## src/rtl/traffic_pkg.sv

```systemverilog
// Shared light codes, controller state encoding and default dwell times
// for the intersection controller.
package traffic_pkg;

  localparam logic [2:0] RED    = 3'b100;
  localparam logic [2:0] GREEN  = 3'b010;
  localparam logic [2:0] YELLOW = 3'b001;

  typedef enum logic [2:0] {
    NS_GREEN  = 3'd0,
    NS_YELLOW = 3'd1,
    ALL_RED_1 = 3'd2,
    EW_GREEN  = 3'd3,
    EW_YELLOW = 3'd4,
    ALL_RED_2 = 3'd5,
    PED_WALK  = 3'd6
  } state_t;

  localparam int DEF_CNT_W        = 8;
  localparam int DEF_GREEN_TICKS  = 8;
  localparam int DEF_YELLOW_TICKS = 3;
  localparam int DEF_ALLRED_TICKS = 2;
  localparam int DEF_WALK_TICKS   = 6;

endpackage

```

## src/rtl/phase_timer.sv

```systemverilog
// Dwell timer: counts tick strobes within one phase and flags the last one.
// Saturates on the final count so a held phase keeps reporting done.
module phase_timer #(
  parameter int CNT_W = 8
) (
  input  logic             clk,
  input  logic             rst_n,
  input  logic             clear,
  input  logic             tick_en,
  input  logic [CNT_W-1:0] dwell,
  output logic             done
);

  logic [CNT_W-1:0] count;
  logic             at_end;

  assign at_end = (count == dwell - CNT_W'(1));
  assign done   = tick_en && at_end;

  always_ff @(posedge clk) begin
    if (!rst_n || clear) begin
      count <= '0;
    end else if (tick_en && !at_end) begin
      count <= count + CNT_W'(1);
    end
  end

endmodule

```

## src/rtl/intersection_controller.sv

```systemverilog
// Two-head traffic light sequencer with EW car sensor and pedestrian walk phase.
// NS green is the rest state; all light outputs are a pure decode of the state.
module intersection_controller
  import traffic_pkg::*;
#(
  parameter int CNT_W        = DEF_CNT_W,
  parameter int GREEN_TICKS  = DEF_GREEN_TICKS,
  parameter int YELLOW_TICKS = DEF_YELLOW_TICKS,
  parameter int ALLRED_TICKS = DEF_ALLRED_TICKS,
  parameter int WALK_TICKS   = DEF_WALK_TICKS
) (
  input  logic       clk,
  input  logic       rst_n,
  input  logic       tick_en,
  input  logic       ped_req,
  input  logic       ew_car,
  output logic [2:0] ns_light,
  output logic [2:0] ew_light,
  output logic       walk,
  output logic       ped_pending,
  output logic [2:0] phase
);

  state_t           state;
  state_t           state_next;
  logic             next_dir;
  logic             done;
  logic             enter_walk;
  logic [CNT_W-1:0] dwell;

  assign enter_walk = (state_next == PED_WALK) && (state != PED_WALK);
  assign phase      = state;

  always_comb begin
    dwell = CNT_W'(ALLRED_TICKS);
    case (state)
      NS_GREEN, EW_GREEN:   dwell = CNT_W'(GREEN_TICKS);
      NS_YELLOW, EW_YELLOW: dwell = CNT_W'(YELLOW_TICKS);
      PED_WALK:             dwell = CNT_W'(WALK_TICKS);
      default:              dwell = CNT_W'(ALLRED_TICKS);
    endcase
  end

  phase_timer #(
    .CNT_W (CNT_W)
  ) u_timer (
    .clk     (clk),
    .rst_n   (rst_n),
    .clear   (state_next != state),
    .tick_en (tick_en),
    .dwell   (dwell),
    .done    (done)
  );

  always_ff @(posedge clk) begin
    if (!rst_n) begin
      state <= ALL_RED_2;
    end else begin
      state <= state_next;
    end
  end

  // Entering the walk clears the request even if the button is pressed on that edge.
  always_ff @(posedge clk) begin
    if (!rst_n) begin
      ped_pending <= 1'b0;
      next_dir    <= 1'b0;
    end else begin
      if (enter_walk) begin
        ped_pending <= 1'b0;
        next_dir    <= (state == ALL_RED_1);
      end else if (ped_req) begin
        ped_pending <= 1'b1;
      end
    end
  end

  always_comb begin
    state_next = state;
    ns_light   = RED;
    ew_light   = RED;
    walk       = 1'b0;
    case (state)
      NS_GREEN: begin
        ns_light = GREEN;
        if (done && (ew_car || ped_pending)) state_next = NS_YELLOW;
      end
      NS_YELLOW: begin
        ns_light = YELLOW;
        if (done) state_next = ALL_RED_1;
      end
      ALL_RED_1: begin
        if (done) state_next = ped_pending ? PED_WALK : EW_GREEN;
      end
      EW_GREEN: begin
        ew_light = GREEN;
        if (done) state_next = EW_YELLOW;
      end
      EW_YELLOW: begin
        ew_light = YELLOW;
        if (done) state_next = ALL_RED_2;
      end
      ALL_RED_2: begin
        if (done) state_next = ped_pending ? PED_WALK : NS_GREEN;
      end
      PED_WALK: begin
        walk = 1'b1;
        if (done) state_next = next_dir ? EW_GREEN : NS_GREEN;
      end
      default: begin
        state_next = ALL_RED_2;
      end
    endcase
  end

endmodule

```

## config.mk

```make
export PLATFORM = asap7
export DESIGN_NAME = intersection_controller
export DESIGN_NICKNAME = d
export VERILOG_FILES = /design/src/rtl/traffic_pkg.sv /design/src/rtl/phase_timer.sv /design/src/rtl/intersection_controller.sv
export SDC_FILE = /design/constraint.sdc
export NUM_CORES = 1
export LEC_CHECK = 0
export ABC_AREA = 1
export BUFFER_PORTS_ARGS = -buffer_cell BUFx2_ASAP7_75t_R
export CAP_MARGIN = 20
export CORE_MARGIN = 0.5
export CORE_UTILIZATION = 60
export CORNER = TC
export CTS_BUF_LIST = BUFx16f_ASAP7_75t_R
export CTS_CLUSTER_SIZE = 10
export DETAILED_ROUTE_END_ITERATION = 16
export GPL_TIMING_DRIVEN = 0
export PLACE_DENSITY = 0.83
export SLEW_MARGIN = 20
export SYNTH_ARGS = -nofsm -noshare
export SYNTH_HDL_FRONTEND = slang
export SYNTH_SLANG_ARGS = --single-unit
```

## constraint.sdc

```tcl
# times in ps, capacitances in fF
create_clock -name clk -period 535 [get_ports clk]
set_clock_uncertainty 10 [all_clocks]
set_input_delay 53.5 -clock clk [delete_from_list [all_inputs] [get_ports clk]]
set_output_delay 53.5 -clock clk [all_outputs]
set_load 1 [all_outputs]
```

==> results.json, run 1 <==
{
  "first_global_vias": 1200,
  "yosys.cell_types.count": 26,
  "synth_nets": 160,
  "wirelength_microns": 302,
  "total_power_w": 0.000234,
  "whs_path_depth": 3,
  "ir_worst_vdd_uv": 6090,
  "drc_errors": 0,
  "run_status": "complete, no violations",
  "clk-insertion-delay-late_ps": 35,
  "clk_pin_slew_ps": 9,
  "finalHoldViolations": 0,
  "worst_setup_path_start_kind": "register",
  "slew_headroom": 0.718,
  "yosysTopAreaCell": "DFFHQNx1",
  "dr.pass1.iters": 3,
  "ys_ff_latch": 13,
  "drive_above_1_share": 0.328,
  "cp.required_ps": 546,
  "rows": 20,
  "grt_max_degree": 11,
  "ant_nets": 0,
  "vias": 1282,
  "crit_path_end_kind": "register",
  "grt_pass1_wl_microns": 508,
  "via_per_inst": 5.99,
  "cts_buffers": 3,
  "cts_hold_buf": 0,
  "power.leakage_nw": 21.2,
  "ys_warn_count": 1,
  "die_h_microns": 6.57,
  "multiInputGateArea_sq_um": 12.9,
  "grt_usage": 0.0956,
  "cp.arrival_ps": 421,
  "post_cts_resized": 0,
  "yosysTopAreaCellShare": 0.203,
  "numPortBuffers": 15,
  "antenna_cells": 0,
  "syn_inst": 155,
  "regArea_sq_um": 3.79,
  "core-area_sq_um": 29.7,
  "cts_tree": "built",
  "synth-seq-area-share": 0.203,
  "final_util": 0.736,
  "cts_sinks": 13,
  "finalCriticalPeriod_ps": 411,
  "grt-ovfl-total": 0,
  "n_fill_cell": 160,
  "drv_slew": 0,
  "setup_tns_ps": 0,
  "io_pins": 16,
  "die_w_microns": 6.57,
  "dpl.hpwl_microns": 238,
  "max_clock_freq_ghz": 2.44,
  "cts_setup_buffers": 0,
  "grt_setup_unrepaired": "no",
  "drtIter0Drc": 33,
  "globalplace.congestion": 0.485,
  "setup_viol": 0,
  "wl_per_cell_microns": 1.41,
  "fin_crit_sh": 0.767,
  "worst_pin_slew_ps": 90.3,
  "nets": 180,
  "cap_violations": 0,
  "worstSetupPathType": "reg -> reg",
  "cts_root_buf": "BUFx16f",
  "initial_core_util": 0.626,
  "dp_worst_setup_slack_ps": 127,
  "p_per_area_nw_per_um2": 10700,
  "crit_fanout": 8,
  "setup_slack_ps": 124,
  "synth_area_leaders": "DFFHQNx1 (20%), NOR2x1 (10%), NAND2x1 (8.9%)",
  "synth_area_sq_um": 18.6,
  "cts_max_level": 1,
  "syn_to_final_growth_pct": 17.5,
  "ff2ff_path_depth": 14,
  "hp-class": "in -> reg",
  "die-area_sq_um": 43.2,
  "postSynthAreaPerCell_sq_um": 0.120,
  "clockBufferDepth": 2
}
[flip-flops by register name, summed over array words and instances (netlist names)]
signal / cells
phase: 3
next_dir: 1
u_timer.count: 8
ped_pending: 1
[metal layers]
layer  wire length (microns)  global-route usage
M2                       117               0.207
M3                       159               0.204
M4                        18              0.0248
M5                         6              0.0275
M6                         0                   0
M7                         0                   0
[Yosys cell counts (all sizes together)]
library cell and count:
AND2 3, AND3 2, AND5 1, AO21 3, AOI21 10, AOI211 1, BUF 3, DFFHQN 13
INV 27, NAND2 24, NAND3 8, NOR2 28, NOR3 4, OA21 7, OAI21 9, OR3 3
XOR2 9
[worst max-delay path, cell delays in order, from the launching register on]
cell and delay, ps:
DFFHQNx1 69, INVx2 34, NAND2x2 39, INVx4 14
OAI21x1 19, NAND2x2 14, INVx3 14, NAND2x1 13
NAND2x1 35, NOR2x1 28, NAND2x1 24, NOR2x1 20
NAND2x1 16, XOR2x2 29, NOR2x1 11
[report_power, final]
part	switching [W]	leakage, nW	internal (W)
registers	0.00000378	2.86	0.0000353
logic	0.0000904	16.8	0.0000521
clock network	0.0000132	1.56	0.0000390
total	0.000107	21.2	0.000126
[cells by family after synthesis]
| family | synth area share |
|---|---|
| flip-flops | 0.203 |
| AO/OA/AOI/OAI | 0.181 |
| AND/OR/NAND/NOR | 0.433 |
| XOR/XNOR | 0.0782 |
| buffers and inverters | 0.105 |
[cell usage in the layout, fill, tap and decap left out, drive strengths merged]
cell type,count
NAND2,24
BUF,21
AND5,1
INV,28
NOR2,28
OA21,7
AOI21,10
OR3,3
AOI211,1
AO21,3
AND2,3
NAND3,8
NOR3,4
OAI21,9
AND3,2
XOR2,9
DFFHQN,13
[final cells by class]
cell class                 count  share of cell area
buffer                         3              0.0253
clock buffer                   3              0.0439
clock inverter                 1             0.00200
inverter                      27              0.0639
multi-input combinational    112               0.589
sequential                    13               0.173
tap                           40              0.0533
timing repair buffer          15              0.0499
[metrics by stage]
stage / cells / hold WS (ps) / area (sq um)
4_1_cts: 214 / 43.3 / 21.9
3_5_place_dp: 210 / 65.6 / 20.9
5_1_grt: 214 / 43.1 / 21.9
3_3_place_gp: 210 / 63.8 / 20.9
2_1_floorplan: 155 / 58.1 / 18.6
6_report: 214 / 43.3 / 21.9
[worst paths after layout]
check | slack (ps) | to | start
max | 124 | u_timer.count[4] | phase[2]
max reg2reg | 124 | u_timer.count[4] | phase[2]
min reg2reg | 66 | next_dir | next_dir
min | 43 | ped_pending | rst_n
Note: power is estimated with default switching activity, not from simulation.
==> run 2: changes to the inputs <==
Settings changed: CORE_UTILIZATION 60 to 59, PLACE_DENSITY 0.83 to 0.82.
Clock period 535 ps to 411 ps, I/O delays scaled along.
==> run 2 against run 1 <==
Register-to-register slack got worse by 110 ps. Setup slack got worse by 110 ps. Sequential share of layout area decreased by 0.18 points. Critical endpoint is now u_timer.count[5]. Largest cell class unchanged. Critical path type unchanged. Die area increased by 1.4%. Highest routed layer unchanged.
==> results.json, run 2 (synthesis gave the netlist of run 1 again) <==
{
  "drive_above_1_share": 0.343,
  "worstSetupPathType": "reg -> reg",
  "crit_path_end_kind": "register",
  "ant_nets": 0,
  "swShare": 0.456,
  "clk_pin_slew_ps": 8,
  "via_per_inst": 5.79,
  "power.leakage_nw": 21.6,
  "finalCriticalPeriod_ps": 393,
  "p_sw_w": 0.000142,
  "hp-class": "in -> reg",
  "cp_num_cells": 14,
  "die_h_microns": 6.62,
  "worst_setup_path_start_kind": "register",
  "core-area_sq_um": 30.0,
  "n_fill_cell": 170,
  "grt_pass1_wl_microns": 505,
  "vias": 1244,
  "post-place-cells": 210,
  "crit_chain": "BUFx12f -> NAND2x2 -> NOR2x2 -> NOR2x2 -> XOR2x1 -> NOR2x2 -> NAND3x2 -> AOI21x1 -> NAND2x1 -> NOR2x1 -> AOI21x1 -> OAI21x1 -> BUFx6f -> NOR2x1",
  "grt_setup_unrepaired": "no",
  "initial_core_util": 0.620,
  "dpl.hpwl_microns": 231,
  "layout_commonest_cell": "NOR2x1",
  "cp_slowest_cell": "DFFHQNx1",
  "crit_fanout": 8,
  "antenna_cells": 0,
  "drc_errors": 0,
  "critPathTopFamily": "simple AND/OR/NAND/NOR gates",
  "path_buf_inv": 2,
  "grt_usage": 0.0921,
  "cp_slowest_stage_delay_ps": 57,
  "rows": 20,
  "wl_per_cell_microns": 1.33,
  "crit_top_cell": "NOR2x2",
  "drv_slew": 0,
  "max_clock_freq_ghz": 2.54,
  "run_status": "complete, no violations",
  "regMostFlops": "u_timer.count",
  "largest_register_ffs": 8,
  "final_cell_mix": "NOR2x1 (22), INVx1 (21), NAND2x1 (18)",
  "nets": 181,
  "ir_worst_vdd_uv": 8470,
  "io_pins": 16,
  "die-area_sq_um": 43.8,
  "setup_viol": 0,
  "cts_buffers": 3,
  "clockBufferDepth": 2,
  "clk-insertion-delay-late_ps": 35,
  "cts_tree": "built",
  "final_cell_count_no_fill": 215,
  "numPortBuffers": 15,
  "setup_tns_ps": 0,
  "cap_violations": 0,
  "cp.required_ps": 423,
  "cp.arrival_ps": 405,
  "grt_max_degree": 11,
  "whs_path_depth": 3,
  "cts_max_level": 1,
  "seq_power_share": 0.164,
  "total_power_w": 0.000312,
  "ff2ff_path_depth": 14,
  "slew_headroom": 0.818,
  "wirelength_microns": 287,
  "syn_to_final_growth_pct": 18.8,
  "worst_pin_slew_ps": 58.2,
  "finalHoldViolations": 0,
  "fin_crit_sh": 0.957,
  "pwr-share-comb": 0.617,
  "drtIter0Drc": 6,
  "clockPowerShare": 0.219,
  "cts_root_buf": "BUFx16f",
  "p_per_area_nw_per_um2": 14100,
  "cts_sinks": 13,
  "die_w_microns": 6.62,
  "globalplace.congestion": 0.475,
  "first_global_vias": 1198,
  "grt-ovfl-total": 0,
  "dr.pass1.iters": 2,
  "internal-power_w": 0.000170
}
## run 2: cell count changes in the layout (fill, tap and decap cells not counted), sizes merged
cell / delta
BUF: +1
## run 2: area by class of cell
| class | count | area [sq um] | share of cell area |
|---|---|---|---|
| Multi-Input combinational cell | 112 | 12.9 | 0.585 |
| Sequential cell | 13 | 3.79 | 0.171 |
| Inverter | 27 | 1.41 | 0.0639 |
| Timing Repair Buffer | 16 | 1.24 | 0.0560 |
| Tap cell | 40 | 1.17 | 0.0527 |
| Clock buffer | 3 | 0.962 | 0.0435 |
| Buffer | 3 | 0.554 | 0.0250 |
| Clock inverter | 1 | 0.0583 | 0.00264 |
## run 2: metal layers
metal / wire length, microns / track usage
M6: 0 / 0
M5: 7 / 0.0323
M3: 143 / 0.179
M7: 0 / 0
M2: 118 / 0.219
M4: 17 / 0.0206
## run 2: final timing paths
path	slack, ps	start	endpoint
max	18	phase[0]	u_timer.count[5]
min	31	rst_n	ped_pending
max reg2reg	18	phase[0]	u_timer.count[5]
min reg2reg	69	next_dir	next_dir
## run 2: worst register-to-register path, stage by stage (launching register included)
cell	delay [ps]
DFFHQNx1	57
BUFx12f	28
NAND2x2	29
NOR2x2	26
NOR2x2	15
XOR2x1	27
NOR2x2	19
NAND3x2	29
AOI21x1	17
NAND2x1	17
NOR2x1	27
AOI21x1	24
OAI21x1	17
BUFx6f	24
NOR2x1	14
## run 2: power groups by stage
stage	Clock, W	Sequential [W]	Combinational (W)
floorplan	0	0.0000512	0.000164
global placement	0	0.0000515	0.000183
detailed placement	0	0.0000516	0.000185
CTS	0.0000690	0.0000508	0.000186
global route	0.0000706	0.0000513	0.000201
finish	0.0000682	0.0000510	0.000192
## run 2: timing repair
action | 4_1_cts | 5_1_grt
endpoints found under the setup margin | 0 | 8
gates resized for setup | 0 | 2
endpoints found under the hold margin | 0 | 0
hold buffers | 0 | 0
setup buffers | 0 | 1
## run 2: per-stage QoR
stage | hold slack (ps) | setup slack (ps) | utilization | cell area, sq um
floorplan | 45.7 | 28.5 | - | 18.6
global placement | 64.2 | 6.90 | 0.696 | 20.9
detailed placement | 66.7 | 2.23 | 0.696 | 20.9
CTS | 30.5 | 2.28 | 0.730 | 21.9
global route | 30.5 | 0.614 | 0.737 | 22.1
finish | 30.9 | 17.6 | 0.737 | 22.1
==> run 3: changes to the inputs <==
Settings changed: CORE_UTILIZATION 59 to 30, PLACE_DENSITY 0.82 to not set.
==> run 3 against run 2 <==
Fmax up 0.58%. Clock power is 1% lower. Critical path depth unchanged. Flip-flop and latch count did not move. Wire length shrank 3.1%. Highest routed layer unchanged. Core utilization down 37 points. Global-route usage shrank 4.7 points. Final cell count increased by 8.8%.
==> results.json, run 3 (synthesis gave the netlist of run 1 again) <==
{
  "run_status": "complete, no violations",
  "clockPowerShare": 0.215,
  "worst_setup_path_start_kind": "register",
  "grt_max_degree": 11,
  "syn_to_final_growth_pct": 22.0,
  "cap_violations": 0,
  "grt_setup_unrepaired": "no",
  "wirelength_microns": 278,
  "cts_sinks": 13,
  "dr.pass1.iters": 3,
  "drv_slew": 0,
  "hp-class": "in -> reg",
  "die-area_sq_um": 78.9,
  "initial_core_util": 0.304,
  "fin_crit_sh": 0.952,
  "p_sw_w": 0.000140,
  "clockBufferDepth": 2,
  "finalCriticalPeriod_ps": 391,
  "dpl.hpwl_microns": 233,
  "clk_pin_slew_ps": 8,
  "core-area_sq_um": 61.3,
  "crit_chain": "BUFx6f -> NAND2x1 -> AOI21x1 -> INVx1 -> AOI21x1 -> NAND2x1 -> NOR3x1 -> AO21x1 -> NAND2x1 -> NOR2x1 -> AOI21x1 -> OAI21x1 -> BUFx3 -> NOR2x1",
  "n_fill_cell": 315,
  "drc_errors": 0,
  "globalplace.congestion": 0.556,
  "via_per_inst": 5.02,
  "internal-power_w": 0.000172,
  "final_cell_mix": "INVx1 (22), NOR2x1 (22), NAND2x1 (18)",
  "cp_slowest_stage_delay_ps": 70,
  "cts_tree": "built",
  "rows": 29,
  "largest_register_ffs": 8,
  "nets": 182,
  "max_clock_freq_ghz": 2.56,
  "worstSetupPathType": "reg -> reg",
  "die_w_microns": 8.88,
  "grt_pass1_wl_microns": 456,
  "setup_viol": 0,
  "setup_tns_ps": 0,
  "wl_per_cell_microns": 1.19,
  "first_global_vias": 1121,
  "worst_pin_slew_ps": 59.2,
  "swShare": 0.450,
  "regMostFlops": "u_timer.count",
  "crit_fanout": 10,
  "setup_slack_ps": 19.9,
  "cp_slowest_cell": "DFFHQNx1",
  "io_pins": 16,
  "grt-ovfl-total": 0,
  "cts_buffers": 3,
  "cts_root_buf": "BUFx16f",
  "dp_worst_setup_slack_ps": 3.87,
  "ir_worst_vdd_uv": 2800,
  "drtIter0Drc": 11,
  "p_per_area_nw_per_um2": 13700,
  "antenna_cells": 0,
  "numPortBuffers": 15,
  "seq_power_share": 0.163,
  "cp.arrival_ps": 402,
  "finalHoldViolations": 0,
  "cp.required_ps": 422,
  "power.leakage_nw": 21.7,
  "vias": 1174,
  "ant_nets": 0,
  "pwr-share-comb": 0.621,
  "crit_path_end_kind": "register",
  "drive_above_1_share": 0.341,
  "cts_max_level": 1,
  "grt_usage": 0.0456,
  "slew_headroom": 0.815,
  "clk-insertion-delay-late_ps": 35,
  "die_h_microns": 8.88
}
## run 3: cell count changes in the layout (fill, tap and decap cells not counted)
cell / previous run / this run
INVx1: 21 / 22
BUFx3: 0 / 1
INVx2: 3 / 2
## run 3: what timing repair did
item | CTS | global route
setup buffers | 0 | 2
gates resized for setup | 0 | 2
hold buffers | 0 | 0
setup endpoints to repair | 0 | 8
## run 3: path summary, 6_finish.rpt
check	slack, ps	from	to	cells past startpoint
setup reg to reg	20	phase[2]	u_timer.count[0]	14
setup / recovery	20	phase[2]	u_timer.count[0]	14
hold reg to reg	65	next_dir	next_dir	3
hold / removal	31	rst_n	ped_pending	3
## run 3: metrics by stage
step,util,cell area [sq um],std cells,total power [W],hold WS (ps)
floorplan,-,18.6,155,0.000215,45.7
global placement,0.349,21.4,228,0.000237,63.9
detailed placement,0.349,21.4,228,0.000237,64.2
CTS,0.366,22.4,232,0.000305,30.6
global route,0.371,22.7,234,0.000323,31.5
finish,0.371,22.7,234,0.000312,31.0
## run 3: worst max-delay path: cells and delay by family (launching register included)
| family | cells | cell delay, ps |
|---|---|---|
| AO/OA/AOI/OAI | 5 | 100 |
| flip-flops | 1 | 70 |
| AND/OR/NAND/NOR | 6 | 118 |
| buffers and inverters | 3 | 74 |
## run 3: final cells by class
cell class                 instances  area, sq um  share of cell area
multi-input combinational        112         12.9               0.570
sequential                        13         3.79               0.167
tap                               58         1.69              0.0744
inverter                          27         1.41              0.0622
timing repair buffer              17         1.33              0.0584
clock buffer                       3        0.962              0.0423
buffer                             3        0.554              0.0244
clock inverter                     1       0.0437             0.00192
## run 3: power by group through the flow
stage	Clock, W	Sequential, W	Combinational [W]
CTS	0.0000680	0.0000509	0.000186
finish	0.0000672	0.0000510	0.000194
detailed placement	0	0.0000516	0.000185
global placement	0	0.0000517	0.000185
global route	0.0000688	0.0000513	0.000203
floorplan	0	0.0000512	0.000164
## run 3: layer usage
| layer | vias up | GRT usage | routed length, microns |
|---|---|---|---|
| M6 | 0 | 0 | 0 |
| M3 | 24 | 0.0958 | 145 |
| M5 | 0 | 0.0155 | 6 |
| M2 | 616 | 0.102 | 117 |
| M1 | 524 | - | - |
| M7 | - | 0 | 0 |
| M4 | 10 | 0.00583 | 10 |
